$ cat src/rtl/display_scanner_if.sv
// Pin-side bundle of the display scanner: the frame bus and controls coming in,
// the multiplexed 7-segment pins and frame marker going out.
interface display_scanner_if #(
  parameter int DEVICE_WIDTH   = 2,
  parameter int ENCODING_WIDTH = 7
);
  localparam int DEVICE_NUM = 2 ** DEVICE_WIDTH;

  logic [(ENCODING_WIDTH+1)*DEVICE_NUM-1:0] displays_flattened;
  logic                                     enable;
  logic [2:0]                               brightness;
  logic [ENCODING_WIDTH-1:0]                seg_n;
  logic                                     dp_n;
  logic [DEVICE_NUM-1:0]                    an_n;
  logic                                     frame_start;

  modport master (
    output displays_flattened, enable, brightness,
    input  seg_n, dp_n, an_n, frame_start
  );

  modport slave (
    input  displays_flattened, enable, brightness,
    output seg_n, dp_n, an_n, frame_start
  );
endinterface

$ cat src/rtl/display_scanner.sv
// Time-multiplexed common-anode 7-segment scanner with per-slot blanking guard,
// 8-level brightness and a once-per-frame snapshot of the display bus.

// One digit lane: gates its word onto the shared pins while selected.
module display_scanner_digit #(
  parameter int ENCODING_WIDTH = 7
) (
  input  logic                      sel,
  input  logic [ENCODING_WIDTH:0]   word,
  output logic [ENCODING_WIDTH-1:0] seg,
  output logic                      dot
);
  // word MSB is the dot, active-low on the bus; segments are active-high
  assign seg = sel ? word[ENCODING_WIDTH-1:0] : '0;
  assign dot = sel & ~word[ENCODING_WIDTH];
endmodule

module display_scanner #(
  parameter int DEVICE_WIDTH   = 2,
  parameter int ENCODING_WIDTH = 7,
  parameter int SLOT_CYCLES    = 64,
  parameter int BLANK_CYCLES   = 4,
  parameter int ON_STEP        = 7
) (
  input logic              clk,
  input logic              rst,
  display_scanner_if.slave bus
);
  localparam int DEVICE_NUM = 2 ** DEVICE_WIDTH;
  localparam int WORD_W     = ENCODING_WIDTH + 1;
  localparam int CNT_W      = $clog2(SLOT_CYCLES);
  localparam int LEN_W      = CNT_W + 1;

  typedef enum logic [1:0] {BLANK, ON, OFF} state_t;

  state_t                              state, state_nxt;
  logic [CNT_W-1:0]                    slot_cnt, slot_nxt;
  logic [DEVICE_WIDTH-1:0]             idx, idx_nxt;
  logic [LEN_W-1:0]                    on_len, on_len_nxt, on_len_in, lit_end, slot_ext;
  logic [DEVICE_NUM-1:0][WORD_W-1:0]   snap, snap_nxt;
  logic                                run, run_nxt;
  logic                                snap_ld, fs_nxt;

  logic [DEVICE_NUM-1:0]                     sel;
  logic [DEVICE_NUM-1:0][ENCODING_WIDTH-1:0] seg_lane;
  logic [DEVICE_NUM-1:0]                     dot_lane;
  logic [ENCODING_WIDTH-1:0]                 seg_any;

  logic [ENCODING_WIDTH-1:0] seg_q;
  logic                      dp_q;
  logic [DEVICE_NUM-1:0]     an_q;
  logic                      fs_q;

  assign on_len_in = LEN_W'((int'(bus.brightness) + 1) * ON_STEP);
  assign lit_end   = LEN_W'(BLANK_CYCLES) + on_len_nxt;
  assign slot_ext  = LEN_W'(slot_nxt);
  assign snap_nxt  = snap_ld ? bus.displays_flattened : snap;

  // Counter/sequencing: run=0 means idle (after reset or a disable), and the
  // first enabled edge restarts a fresh frame with a new snapshot.
  always_comb begin
    run_nxt    = run;
    slot_nxt   = slot_cnt;
    idx_nxt    = idx;
    on_len_nxt = on_len;
    snap_ld    = 1'b0;
    fs_nxt     = 1'b0;
    if (!bus.enable) begin
      run_nxt  = 1'b0;
      slot_nxt = '0;
      idx_nxt  = '0;
    end else if (!run) begin
      run_nxt    = 1'b1;
      slot_nxt   = '0;
      idx_nxt    = '0;
      on_len_nxt = on_len_in;
      snap_ld    = 1'b1;
      fs_nxt     = 1'b1;
    end else if (slot_cnt == CNT_W'(SLOT_CYCLES - 1)) begin
      slot_nxt   = '0;
      idx_nxt    = idx + DEVICE_WIDTH'(1);
      on_len_nxt = on_len_in;
      snap_ld    = (idx == '1);
      fs_nxt     = (idx == '1);
    end else begin
      slot_nxt = slot_cnt + CNT_W'(1);
    end
  end

  // Slot FSM evaluated on the next count so the registered pins line up with
  // the state of the cycle they are shown in.
  always_comb begin
    state_nxt = state;
    if (!bus.enable || !run || slot_nxt == '0) begin
      state_nxt = BLANK;
    end else begin
      case (state)
        BLANK:   if (slot_ext >= LEN_W'(BLANK_CYCLES)) state_nxt = ON;
        ON:      if (slot_ext >= lit_end) state_nxt = OFF;
        OFF:     state_nxt = OFF;
        default: state_nxt = BLANK;
      endcase
    end
  end

  always_ff @(posedge clk or negedge rst) begin
    if (!rst) state <= BLANK;
    else      state <= state_nxt;
  end

  assign sel = (state_nxt == ON) ? (DEVICE_NUM'(1) << idx_nxt) : '0;

  for (genvar j = 0; j < DEVICE_NUM; j++) begin : g_digit
    display_scanner_digit #(.ENCODING_WIDTH(ENCODING_WIDTH)) u_digit (
      .sel  (sel[j]),
      .word (snap_nxt[j]),
      .seg  (seg_lane[j]),
      .dot  (dot_lane[j])
    );
  end

  always_comb begin
    seg_any = '0;
    for (int j = 0; j < DEVICE_NUM; j++) seg_any |= seg_lane[j];
  end

  always_ff @(posedge clk or negedge rst) begin
    if (!rst) begin
      slot_cnt <= '0;
      idx      <= '0;
      run      <= 1'b0;
      on_len   <= LEN_W'(ON_STEP);
      snap     <= {DEVICE_NUM{1'b1, {ENCODING_WIDTH{1'b0}}}};
      seg_q    <= '1;
      dp_q     <= 1'b1;
      an_q     <= '1;
      fs_q     <= 1'b0;
    end else begin
      slot_cnt <= slot_nxt;
      idx      <= idx_nxt;
      run      <= run_nxt;
      on_len   <= on_len_nxt;
      snap     <= snap_nxt;
      seg_q    <= ~seg_any;
      dp_q     <= ~(|dot_lane);
      an_q     <= ~sel;
      fs_q     <= fs_nxt;
    end
  end

  assign bus.seg_n       = seg_q;
  assign bus.dp_n        = dp_q;
  assign bus.an_n        = an_q;
  assign bus.frame_start = fs_q;
endmodule

$ cat src/flat_wrapper.sv
// flat-port wrapper written by rule: the top's interface ports become plain ports
module display_scanner_flat 
#(
  parameter int DEVICE_WIDTH   = 2,
  parameter int ENCODING_WIDTH = 7,
  parameter int SLOT_CYCLES    = 64,
  parameter int BLANK_CYCLES   = 4,
  parameter int ON_STEP        = 7
)
  (clk, rst, bus_displays_flattened, bus_enable, bus_brightness, bus_seg_n, bus_dp_n, bus_an_n, bus_frame_start);
  display_scanner_if #(.DEVICE_WIDTH(DEVICE_WIDTH), .ENCODING_WIDTH(ENCODING_WIDTH)) bus_i ();
  input logic clk;
  input logic rst;
  input wire logic [$bits(bus_i.displays_flattened)-1:0] bus_displays_flattened;
  input wire logic [$bits(bus_i.enable)-1:0] bus_enable;
  input wire logic [$bits(bus_i.brightness)-1:0] bus_brightness;
  output wire logic [$bits(bus_i.seg_n)-1:0] bus_seg_n;
  output wire logic [$bits(bus_i.dp_n)-1:0] bus_dp_n;
  output wire logic [$bits(bus_i.an_n)-1:0] bus_an_n;
  output wire logic [$bits(bus_i.frame_start)-1:0] bus_frame_start;
  assign bus_i.displays_flattened = bus_displays_flattened;
  assign bus_i.enable = bus_enable;
  assign bus_i.brightness = bus_brightness;
  assign bus_seg_n = bus_i.seg_n;
  assign bus_dp_n = bus_i.dp_n;
  assign bus_an_n = bus_i.an_n;
  assign bus_frame_start = bus_i.frame_start;
  display_scanner #(.DEVICE_WIDTH(DEVICE_WIDTH), .ENCODING_WIDTH(ENCODING_WIDTH), .SLOT_CYCLES(SLOT_CYCLES), .BLANK_CYCLES(BLANK_CYCLES), .ON_STEP(ON_STEP)) u_core (.clk(clk), .rst(rst), .bus(bus_i));
endmodule
$ cat config.mk
export PLATFORM = asap7
export DESIGN_NAME = display_scanner_flat
export DESIGN_NICKNAME = d
export VERILOG_FILES = /design/src/rtl/display_scanner_if.sv /design/src/rtl/display_scanner.sv /design/src/flat_wrapper.sv
export SDC_FILE = /design/constraint.sdc
export NUM_CORES = 1
export LEC_CHECK = 0
export BUFFER_PORTS_ARGS = -buffer_cell BUFx2_ASAP7_75t_R
export CORE_UTILIZATION = 63
export CORNER = BC
export CTS_CLUSTER_DIAMETER = 15
export DETAILED_ROUTE_END_ITERATION = 10
export GPL_TIMING_DRIVEN = 0
export HOLD_SLACK_MARGIN = 12.0
export PLACE_DENSITY_LB_ADDON = 0.15
export SLEW_MARGIN = 20
export SYNTH_ARGS = -nofsm -noshare
export SYNTH_HDL_FRONTEND = slang
export SYNTH_SLANG_ARGS = --single-unit
$ cat constraint.sdc
# times in ps, capacitances in fF
create_clock -name clk -period 709 [get_ports clk]
set_input_delay 177.25 -clock clk [delete_from_list [all_inputs] [get_ports clk]]
set_output_delay 177.25 -clock clk [all_outputs]
set_load 1 [all_outputs]
==> flow_metrics.tcl, run 1 <==
set metrics [dict create \
    status "finished clean" \
    grt_first_pass_wirelength_um 1500 \
    vias 3388 \
    ctsLongestPathBuffers 2 \
    critPathMaxStageDelay_ps 36 \
    hold_buffers 0 \
    worst_pin_slew_ps 225 \
    portBuffers 50 \
    timing.critical_path.max_delay_family "simple AND/OR/NAND/NOR gates" \
    die_h_um 10.8 \
    synth_compound_area_share_pct 20.7 \
    synth_comb_area_leader "simple AND/OR/NAND/NOR gates" \
    reg2reg_depth 11 \
    worstHoldPathType "flop to flop" \
    num_io_pins 51 \
    rsz0062_at_grt "no" \
    cap_violations 0 \
    dp_hpwl_um 682 \
    dieArea_um2 116 \
    min_from "u_core.snap[12]$_DFF_PN0_" \
    gp_congestion 0.545 \
    cts_tree "built" \
    cts.htree.levels 3 \
    ctsResizeCount 0 \
    synthToLayoutAreaGrowth_pct 20.4 \
    grt_pass1_vias 3406 \
    synth_simple_gate_area_share_pct 21.4 \
    finalSetupViolCount 0 \
    netlist_instances 325 \
    synth_seq_cells 63 \
    stdcell_count 516 \
    clk_pin_slew_worst_paths_ps 22 \
    reg2reg_to "u_core.bus.seg_n[6]$_DFF_PN1_" \
    power_density_mw_per_mm2 4890 \
    yosysWarningCount 1 \
    synth_fa_ha_area_share_pct 0 \
    min_to "u_core.snap[12]$_DFF_PN0_" \
    cp_data_arrival_time_ps 430 \
    synth_seq_area_share_pct 49.1 \
    cts_inserted_buffers 9 \
    place_inst 501 \
    die_w_um 10.8 \
    grt_max_degree 64 \
    min_period_ps 390 \
    path_cells "BUFx2 > BUFx3 > AND5x1 > OA21x2 > BUFx6f > AND4x2 > XNOR2x1 > AO221x1 > OA221x2 > BUFx6f > OR3x2" \
    synth.avg_cell_area_um2 0.150 \
    grt_remaining_overflow 0 \
    clk_latency_ps 45 \
    worst-setup-path-type "input port to flop" \
    ys_types 38 \
    synth_ff_type "DFFASRHQNx1" \
    critical-path-slowest-cell "AND5x1" \
    total_power_uw 286 \
    antennaDiodeCount 0 \
    max_freq_mhz 2560 \
    max_slew_margin_pct 29.6 \
    wirelength_um 911 \
    track_usage_pct 10.4 \
    p_leak_uw 0.0311 \
    required_ps 748 \
    antenna_left 0 \
    cts-root-buf "BUFx2" \
    reg2reg_from "u_core.slot_cnt[1]$_DFF_PN0_" \
    cts_setup_buffers 0 \
    fin_setup_tns_ps 0 \
    reg2reg_setup_slack_ps 403 \
    nFillCells 367 \
    hold_viol 0 \
    cp-startpoint "bus_enable" \
    viasPerCell 6.57 \
    final_cell_mix "NAND2x1, BUFx2, DFFASRHQNx1, TIEHIx1, OA21x2" \
    drtPass1Iterations 2 \
    ir_drop_v 0.00114 \
    cp_num_buf_inv 4 \
    clock_sinks 63 \
    endpoint_kind "flop" \
    clock_skew_ps 3.85 \
    drc 0 \
    min_period_over_period_pct 55.1 \
    drive_above_1_share_pct 35.4 \
    maxSlewViolCount 0 \
    coreArea_um2 75.6 \
    wl_per_cell_um 1.77 \
    fin_hold_ws_ps 46.4 \
    path_max_fanout 10 \
    finalNetCount 486 \
    rows 32 \
    syn_area_um2 48.6 \
    async_flop_share_pct 100 \
    cp_common_cell "BUFx6f" \
    worstHoldPathCells 2 \
    initialDrtViolationCount 65 \
    initial_utilization_pct 64.4 \
    final_common_cell "NAND2x1" \
    synth-xor-area-share_pct 1.68 \
    cp-start-kind "input port" \
]
## cell type report
class / count / area [um2] / area share [%]
flip-flops and latches: 63 / 23.9 / 40.8
repair buffers: 50 / 3.65 / 6.23
multi-input cells: 210 / 21.3 / 36.4
well taps: 64 / 1.87 / 3.19
clock buffers: 14 / 1.60 / 2.74
plain buffers: 19 / 1.94 / 3.31
inverters: 32 / 1.47 / 2.51
clock inverters: 1 / 0.0875 / 0.149
tie cells: 63 / 2.76 / 4.71
## metrics by stage
| step | util (%) | setup slack, ps | cell area [um2] |
|---|---|---|---|
| CTS | 77.5 | 321 | 58.6 |
| global route | 77.5 | 316 | 58.6 |
| finish | 77.5 | 319 | 58.6 |
| floorplan | - | 315 | 51.4 |
| detailed placement | 75.2 | 275 | 56.9 |
| global placement | 75.2 | 276 | 56.9 |
## cells in the mapped netlist, types with 3 or more instances
cell type    count  area [um2]
NAND3x1          4       0.642
OA21x2          38        3.88
BUFx4f           3       0.350
BUFx6f           5       0.729
OA211x2         10        1.17
NOR2x1           8       0.700
BUFx2            7       0.510
AO21x1          29        2.54
AND3x1           3       0.262
OAI21x1          6       0.700
OR3x2            7       0.714
BUFx3            4       0.350
NAND2x1         69        6.04
OR2x2            3       0.262
INVx1           29        1.27
OA31x2           3       0.656
DFFASRHQNx1     63        23.9
XNOR2x2          3       0.481
AND2x2           4       0.350
OR4x1            4       0.408
## state kept, by name, indices dropped and copies added, names as in the netlist
name and cells:
u_core.bus.seg_n 7, u_core.bus.frame_start 1, u_core.snap 32, u_core.run 1, u_core.on_len 7, u_core.bus.an_n 4
u_core.slot_cnt 6, u_core.state 2, u_core.idx 2, u_core.bus.dp_n 1
## where the power goes
part,switching (uW),internal [uW]
clock,47.7,54.1
combinational,30.5,27.6
sequential,5.09,121
total,83.3,203
## cells by family after synthesis
kind of cell              count (synthesis)
buffers and inverters                    51
DFF                                      63
other                                     1
and+or+nand+nor                         111
xor gates and xnor gates                  5
AOI/OAI and AO/OA                        94
## worst max-delay path by stage
stage / endpoint / slack, ps / depth (start not counted)
after detailed placement: u_core.bus.an_n[0]$_DFF_PN1_ / 275 / 11
after floorplan: u_core.bus.an_n[0]$_DFF_PN1_ / 315 / 10
after global placement: u_core.bus.an_n[0]$_DFF_PN1_ / 276 / 11
after CTS: u_core.bus.an_n[0]$_DFF_PN1_ / 321 / 11
after global routing: u_core.bus.an_n[0]$_DFF_PN1_ / 316 / 11
final: u_core.bus.an_n[0]$_DFF_PN1_ / 319 / 11
## routing by layer
metal,global-route usage [%],vias to the layer above,routed length (um)
M2,20.7,1835,282
M4,2.96,47,94
M3,22.5,244,482
M5,4.78,0,52
M7,0,-,0
M1,-,1262,-
M6,0,0,0
## worst register-to-register path: stages (launching register included)
cell,delay (ps)
DFFASRHQNx1,61
OR5x1,41
BUFx6f,18
OA31x2,20
OA21x2,17
INVx4,10
AND4x2,31
XNOR2x1,17
AO221x1,23
OA221x2,22
BUFx6f,17
AO21x1,16
(Power assumes the default switching activity.)
==> inputs of run 2 (changes only) <==
--- a/config.mk
+++ b/config.mk
@@ -6,7 +6,7 @@
 export NUM_CORES = 1
 export LEC_CHECK = 0
 export BUFFER_PORTS_ARGS = -buffer_cell BUFx2_ASAP7_75t_R
-export CORE_UTILIZATION = 63
+export CORE_UTILIZATION = 52
 export CORNER = BC
 export CTS_CLUSTER_DIAMETER = 15
 export DETAILED_ROUTE_END_ITERATION = 10
==> constraint.sdc (replaced) <==
# times in ps, capacitances in fF
create_clock -name clk -period 325 [get_ports clk]
set_input_delay 81.25 -clock clk [delete_from_list [all_inputs] [get_ports clk]]
set_output_delay 81.25 -clock clk [all_outputs]
set_load 1 [all_outputs]
==> flow_metrics.tcl, run 2 (same netlist as run 1, synthesis figures left out) <==
set metrics [dict create \
    max_freq_mhz 3230 \
    multiInputGateArea_um2 21.3 \
    cp-startpoint "u_core.slot_cnt[1]$_DFF_PN0_" \
    die_w_um 11.7 \
    cts-root-buf "BUFx2" \
    initial_utilization_pct 53.5 \
    setup_slack_ps 14.9 \
    reg2reg_setup_slack_ps 15 \
    rsz0062_at_grt "no" \
    crit_end "u_core.bus.an_n[0]$_DFF_PN1_" \
    rows 35 \
    cap_violations 0 \
    hold_viol 0 \
    max_slew_margin_pct 83.1 \
    synthToLayoutAreaGrowth_pct 21.6 \
    worst-setup-path-type "flop to flop" \
    reg2reg_from "u_core.slot_cnt[1]$_DFF_PN0_" \
    grt_first_pass_wirelength_um 1470 \
    dp_hpwl_um 664 \
    p_sw_uw 182 \
    grt_max_degree 64 \
    ctsResizeCount 0 \
    grt_pass1_vias 3177 \
    min_period_ps 310 \
    portBuffers 50 \
    dieArea_um2 136 \
    cts_tree "built" \
    cp_data_arrival_time_ps 351 \
    final_cell_mix "NAND2x1, BUFx2, DFFASRHQNx1, TIEHIx1, OA21x2" \
    endpoint_kind "flop" \
    ctsLongestPathBuffers 2 \
    drc 0 \
    cp-start-kind "flop" \
    antenna_left 0 \
    status "finished clean" \
    fin_setup_tns_ps 0 \
    worstHoldPathType "input port to flop" \
    swShare_pct 30.4 \
    die_h_um 11.7 \
    p_leak_uw 0.0315 \
    initialDrtViolationCount 57 \
    p_int_uw 416 \
    track_usage_pct 8.39 \
    wirelength_um 887 \
    maxSlewViolCount 0 \
    reg2reg_depth 11 \
    top_register "u_core.snap" \
    gp_congestion 0.525 \
    pwr-share-comb_pct 21.6 \
    vias 3276 \
    grt_remaining_overflow 0 \
    final_common_cell "NAND2x1" \
    finalNetCount 488 \
    cts.htree.levels 3 \
    seq_power_share_pct 46.0 \
    power_density_mw_per_mm2 10100 \
    finalSetupViolCount 0 \
    ir_drop_v 0.00235 \
    wl_m4_um 72 \
    drtPass1Iterations 3 \
    hold_buffers 0 \
    m2_length_um 319 \
    largest_register_ffs 32 \
    place_inst 507 \
    fin_hold_ws_ps 37.8 \
    nFillCells 507 \
    m3_wirelength_um 459 \
    clock_sinks 63 \
    antennaDiodeCount 0 \
    num_io_pins 51 \
    cts_setup_buffers 0 \
    postLayoutCoreUtil_pct 65.1 \
    worst_pin_slew_ps 54.1 \
    clk_latency_ps 45 \
    regArea_um2 23.9 \
    cts_inserted_buffers 9 \
    drive_above_1_share_pct 35.8 \
    stdcell_count 525 \
    required_ps 366 \
    min_period_over_period_pct 95.4 \
    clk_pin_slew_worst_paths_ps 24 \
    path_max_fanout 10 \
    highest-signal-layer "M5" \
    clock_skew_ps 4.33 \
    reg2reg_to "u_core.bus.an_n[0]$_DFF_PN1_" \
    coreArea_um2 90.8 \
    dp_slack_ps -10.6 \
    wl_per_cell_um 1.69 \
    viasPerCell 6.24 \
    clkPwrFrac_pct 32.4 \
]
## run 2: changes by cell type in the layout (fill, tap and decap cells not counted), sizes merged
cell / delta
BUF: +2
INV: +1
## run 2: final cells by class
type,count,share of cell area (%)
Clock buffer,14,2.24
Multi-Input combinational cell,210,36.0
Buffer,19,3.28
Inverter,32,2.49
Timing Repair Buffer,52,7.24
Sequential cell,63,40.4
Clock inverter,2,0.271
Tie cell,63,4.66
Tap cell,70,3.45
## run 2: per-stage QoR
| stage | cell area, um2 | total power [uW] |
|---|---|---|
| global placement | 57.0 | 407 |
| global route | 59.2 | 617 |
| finish | 59.2 | 598 |
| floorplan | 51.4 | 381 |
| CTS | 58.5 | 598 |
| detailed placement | 57.0 | 408 |
## run 2: worst max-delay path: stages (launching register included)
cell	delay (ps)
DFFASRHQNx1	62
OR5x1	40
BUFx6f	17
OA31x2	19
OA21x2	17
INVx4	10
AND4x2	31
XNOR2x1	9
AO221x1	24
OA221x2	29
BUFx6f	17
OR3x2	24
## run 2: worst min-delay path by stage
stage / endpoint / depth (start not counted) / slack, ps / from
finish: u_core.run$_DFF_PN0_ / 1 / 38 / bus_enable
global placement: u_core.snap[12]$_DFF_PN0_ / 2 / 46 / u_core.snap[12]$_DFF_PN0_
global route: u_core.run$_DFF_PN0_ / 1 / 35 / bus_enable
floorplan: u_core.snap[15]$_DFF_PN1_ / 2 / 44 / u_core.snap[15]$_DFF_PN1_
detailed placement: u_core.snap[31]$_DFF_PN1_ / 2 / 46 / u_core.snap[31]$_DFF_PN1_
CTS: u_core.run$_DFF_PN0_ / 1 / 37 / bus_enable
## run 2: metal layers
metal  vias up  global-route usage, %
M7           -                      0
M6           0                      0
M5           0                   3.09
M4          43                   2.60
M3         172                   17.6
M2        1795                   17.7
M1        1266                      -
## run 2: power groups by stage
stage	logic, uW	registers, uW	clock network [uW]
2_1_floorplan	99.2	282	0
3_3_place_gp	124	283	0
3_5_place_dp	125	283	0
4_1_cts	125	276	196
5_1_grt	135	277	205
6_report	129	275	194
==> inputs of run 3 (changes only) <==
==> constraint.sdc (replaced) <==
# times in ps, capacitances in fF
create_clock -name clk -period 280 [get_ports clk]
set_input_delay 70 -clock clk [delete_from_list [all_inputs] [get_ports clk]]
set_output_delay 70 -clock clk [all_outputs]
set_load 1 [all_outputs]
==> flow_metrics.tcl, run 3 (same netlist as run 1, synthesis figures left out) <==
set metrics [dict create \
    status "finished with violations" \
    violations "setup timing" \
    num_io_pins 51 \
    hold_buffers 0 \
    p_leak_uw 0.0342 \
    clk_latency_ps 47 \
    cts_inserted_buffers 9 \
    gp_congestion 0.550 \
    nFillCells 499 \
    coreArea_um2 90.8 \
    min_period_ps 280 \
    min_period_over_period_pct 100 \
    cp_num_buf_inv 3 \
    path_cells "OR5x1 > BUFx6f > OA21x2 > OR3x2 > AND4x2 > BUFx3 > AOI21x1 > OAI21x1 > OA221x2 > BUFx6f > OR3x2" \
    largest_register_ffs 32 \
    dp_hpwl_um 664 \
    worst-setup-path-type "flop to flop" \
    drive_above_1_share_pct 38.9 \
    cts.htree.levels 3 \
    finalSetupViolCount 1 \
    max_freq_mhz 3570 \
    cp-start-kind "flop" \
    clkPwrFrac_pct 34.3 \
    top_register "u_core.snap" \
    grt_max_degree 64 \
    viasPerCell 6.26 \
    final_cell_mix "NAND2x1, BUFx2, DFFASRHQNx1, TIEHIx1, OA21x2" \
    finalNetCount 506 \
    wirelength_um 917 \
    rows 35 \
    worst_pin_slew_ps 76.0 \
    grt_pass1_vias 3315 \
    dp_slack_ps -37.1 \
    grt_remaining_overflow 0 \
    pwr-share-comb_pct 21.8 \
    p_sw_uw 222 \
    worstHoldPathType "input port to flop" \
    p_int_uw 504 \
    cap_violations 0 \
    cts-root-buf "BUFx2" \
    cp_data_arrival_time_ps 321 \
    final_common_cell "NAND2x1" \
    clock_skew_ps 4.77 \
    track_usage_pct 8.73 \
    drtPass1Iterations 4 \
    rsz0062_at_grt "yes" \
    vias 3397 \
    final_area_um2 61.2 \
    die_w_um 11.7 \
    antennaDiodeCount 0 \
    grt_first_pass_wirelength_um 1520 \
    critical-path-slowest-cell "DFFASRHQNx1" \
    portBuffers 50 \
    seq_power_share_pct 43.9 \
    drc 0 \
    required_ps 321 \
    synthToLayoutAreaGrowth_pct 25.7 \
    max_slew_margin_pct 76.2 \
    hold_viol 0 \
    power_density_mw_per_mm2 11900 \
    timing.critical_path.max_delay_family "simple AND/OR/NAND/NOR gates" \
    initial_utilization_pct 53.5 \
    setup_slack_ps -0.160 \
    endpoint_kind "flop" \
    path_max_fanout 7 \
    die_h_um 11.7 \
    cts_tree "built" \
    placed_area_um2 57.2 \
    initialDrtViolationCount 107 \
    maxSlewViolCount 0 \
    swShare_pct 30.6 \
    ctsLongestPathBuffers 2 \
    antenna_left 0 \
    wl_per_cell_um 1.69 \
    ir_drop_v 0.00366 \
    dieArea_um2 136 \
    critPathMaxStageDelay_ps 46 \
    clk_pin_slew_worst_paths_ps 25 \
    clock_sinks 63 \
]
## run 3: path summary, 6_finish.rpt
| kind | cells past startpoint | end | slack, ps | from |
|---|---|---|---|---|
| min | 1 | u_core.run$_DFF_PN0_ | 26 | bus_enable |
| max in group asynchronous | 3 | u_core.bus.seg_n[0]$_DFF_PN1_ | 151 | rst |
| min in group asynchronous | 1 | u_core.bus.frame_start$_DFF_PN0_ | 29 | rst |
| max reg2reg | 11 | u_core.bus.an_n[0]$_DFF_PN1_ | -0.2 | u_core.slot_cnt[1]$_DFF_PN0_ |
| max | 11 | u_core.bus.an_n[0]$_DFF_PN1_ | -0.2 | u_core.slot_cnt[1]$_DFF_PN0_ |
| min reg2reg | 2 | u_core.snap[9]$_DFF_PN0_ | 46 | u_core.snap[9]$_DFF_PN0_ |
## run 3: worst register-to-register path, stage by stage, from the launching register on
cell         delay [ps]
DFFASRHQNx1          46
OR5x1                37
BUFx6f               17
OA21x2               21
OR3x2                28
AND4x2               18
BUFx3                14
AOI21x1              10
OAI21x1              12
OA221x2              33
BUFx6f               16
OR3x2                23
## run 3: through the flow
step                TNS, ps  hold WS, ps  instances  util [%]  power [uW]
finish               -0.160         26.0        543      67.3         727
CTS                   -45.2         24.2        541      66.7         725
floorplan             -13.1         44.2        387         -         442
global route          -35.4         22.0        543      67.3         749
global placement       -403         45.4        507      63.0         473
detailed placement     -430         45.6        507      63.0         475
## run 3: power groups by stage
stage / clock (uW) / sequential, uW / combinational (uW)
global route: 262 / 321 / 166
CTS: 251 / 320 / 154
detailed placement: 0 / 329 / 146
finish: 250 / 319 / 158
global placement: 0 / 328 / 144
floorplan: 0 / 327 / 115
## run 3: repair_timing
action | in CTS | in global routing
cloned | 1 | 0
pin swaps | 9 | 4
resized for setup | 5 | 4
setup buffers | 18 | 2
endpoints found under the setup margin | 14 | 13
## run 3: layout make-up
| class | instances | area [um2] | area share (%) |
|---|---|---|---|
| sequential | 63 | 23.9 | 39.0 |
| multi-input combinational | 210 | 21.6 | 35.3 |
| timing repair buffer | 73 | 6.18 | 10.1 |
| tie | 63 | 2.76 | 4.51 |
| tap | 70 | 2.04 | 3.34 |
| buffer | 16 | 1.59 | 2.60 |
| inverter | 32 | 1.49 | 2.43 |
| clock buffer | 13 | 1.37 | 2.24 |
| clock inverter | 3 | 0.277 | 0.453 |
## run 3: routing by layer
| metal | global-route usage [%] | part of all wire (%) | wire, um |
|---|---|---|---|
| M2 | 18.6 | 37 | 341 |
| M7 | 0 | 0 | 0 |
| M4 | 2.42 | 7.5 | 69 |
| M3 | 18.2 | 50 | 463 |
| M5 | 3.49 | 4.7 | 43 |
| M6 | 0 | 0 | 0 |
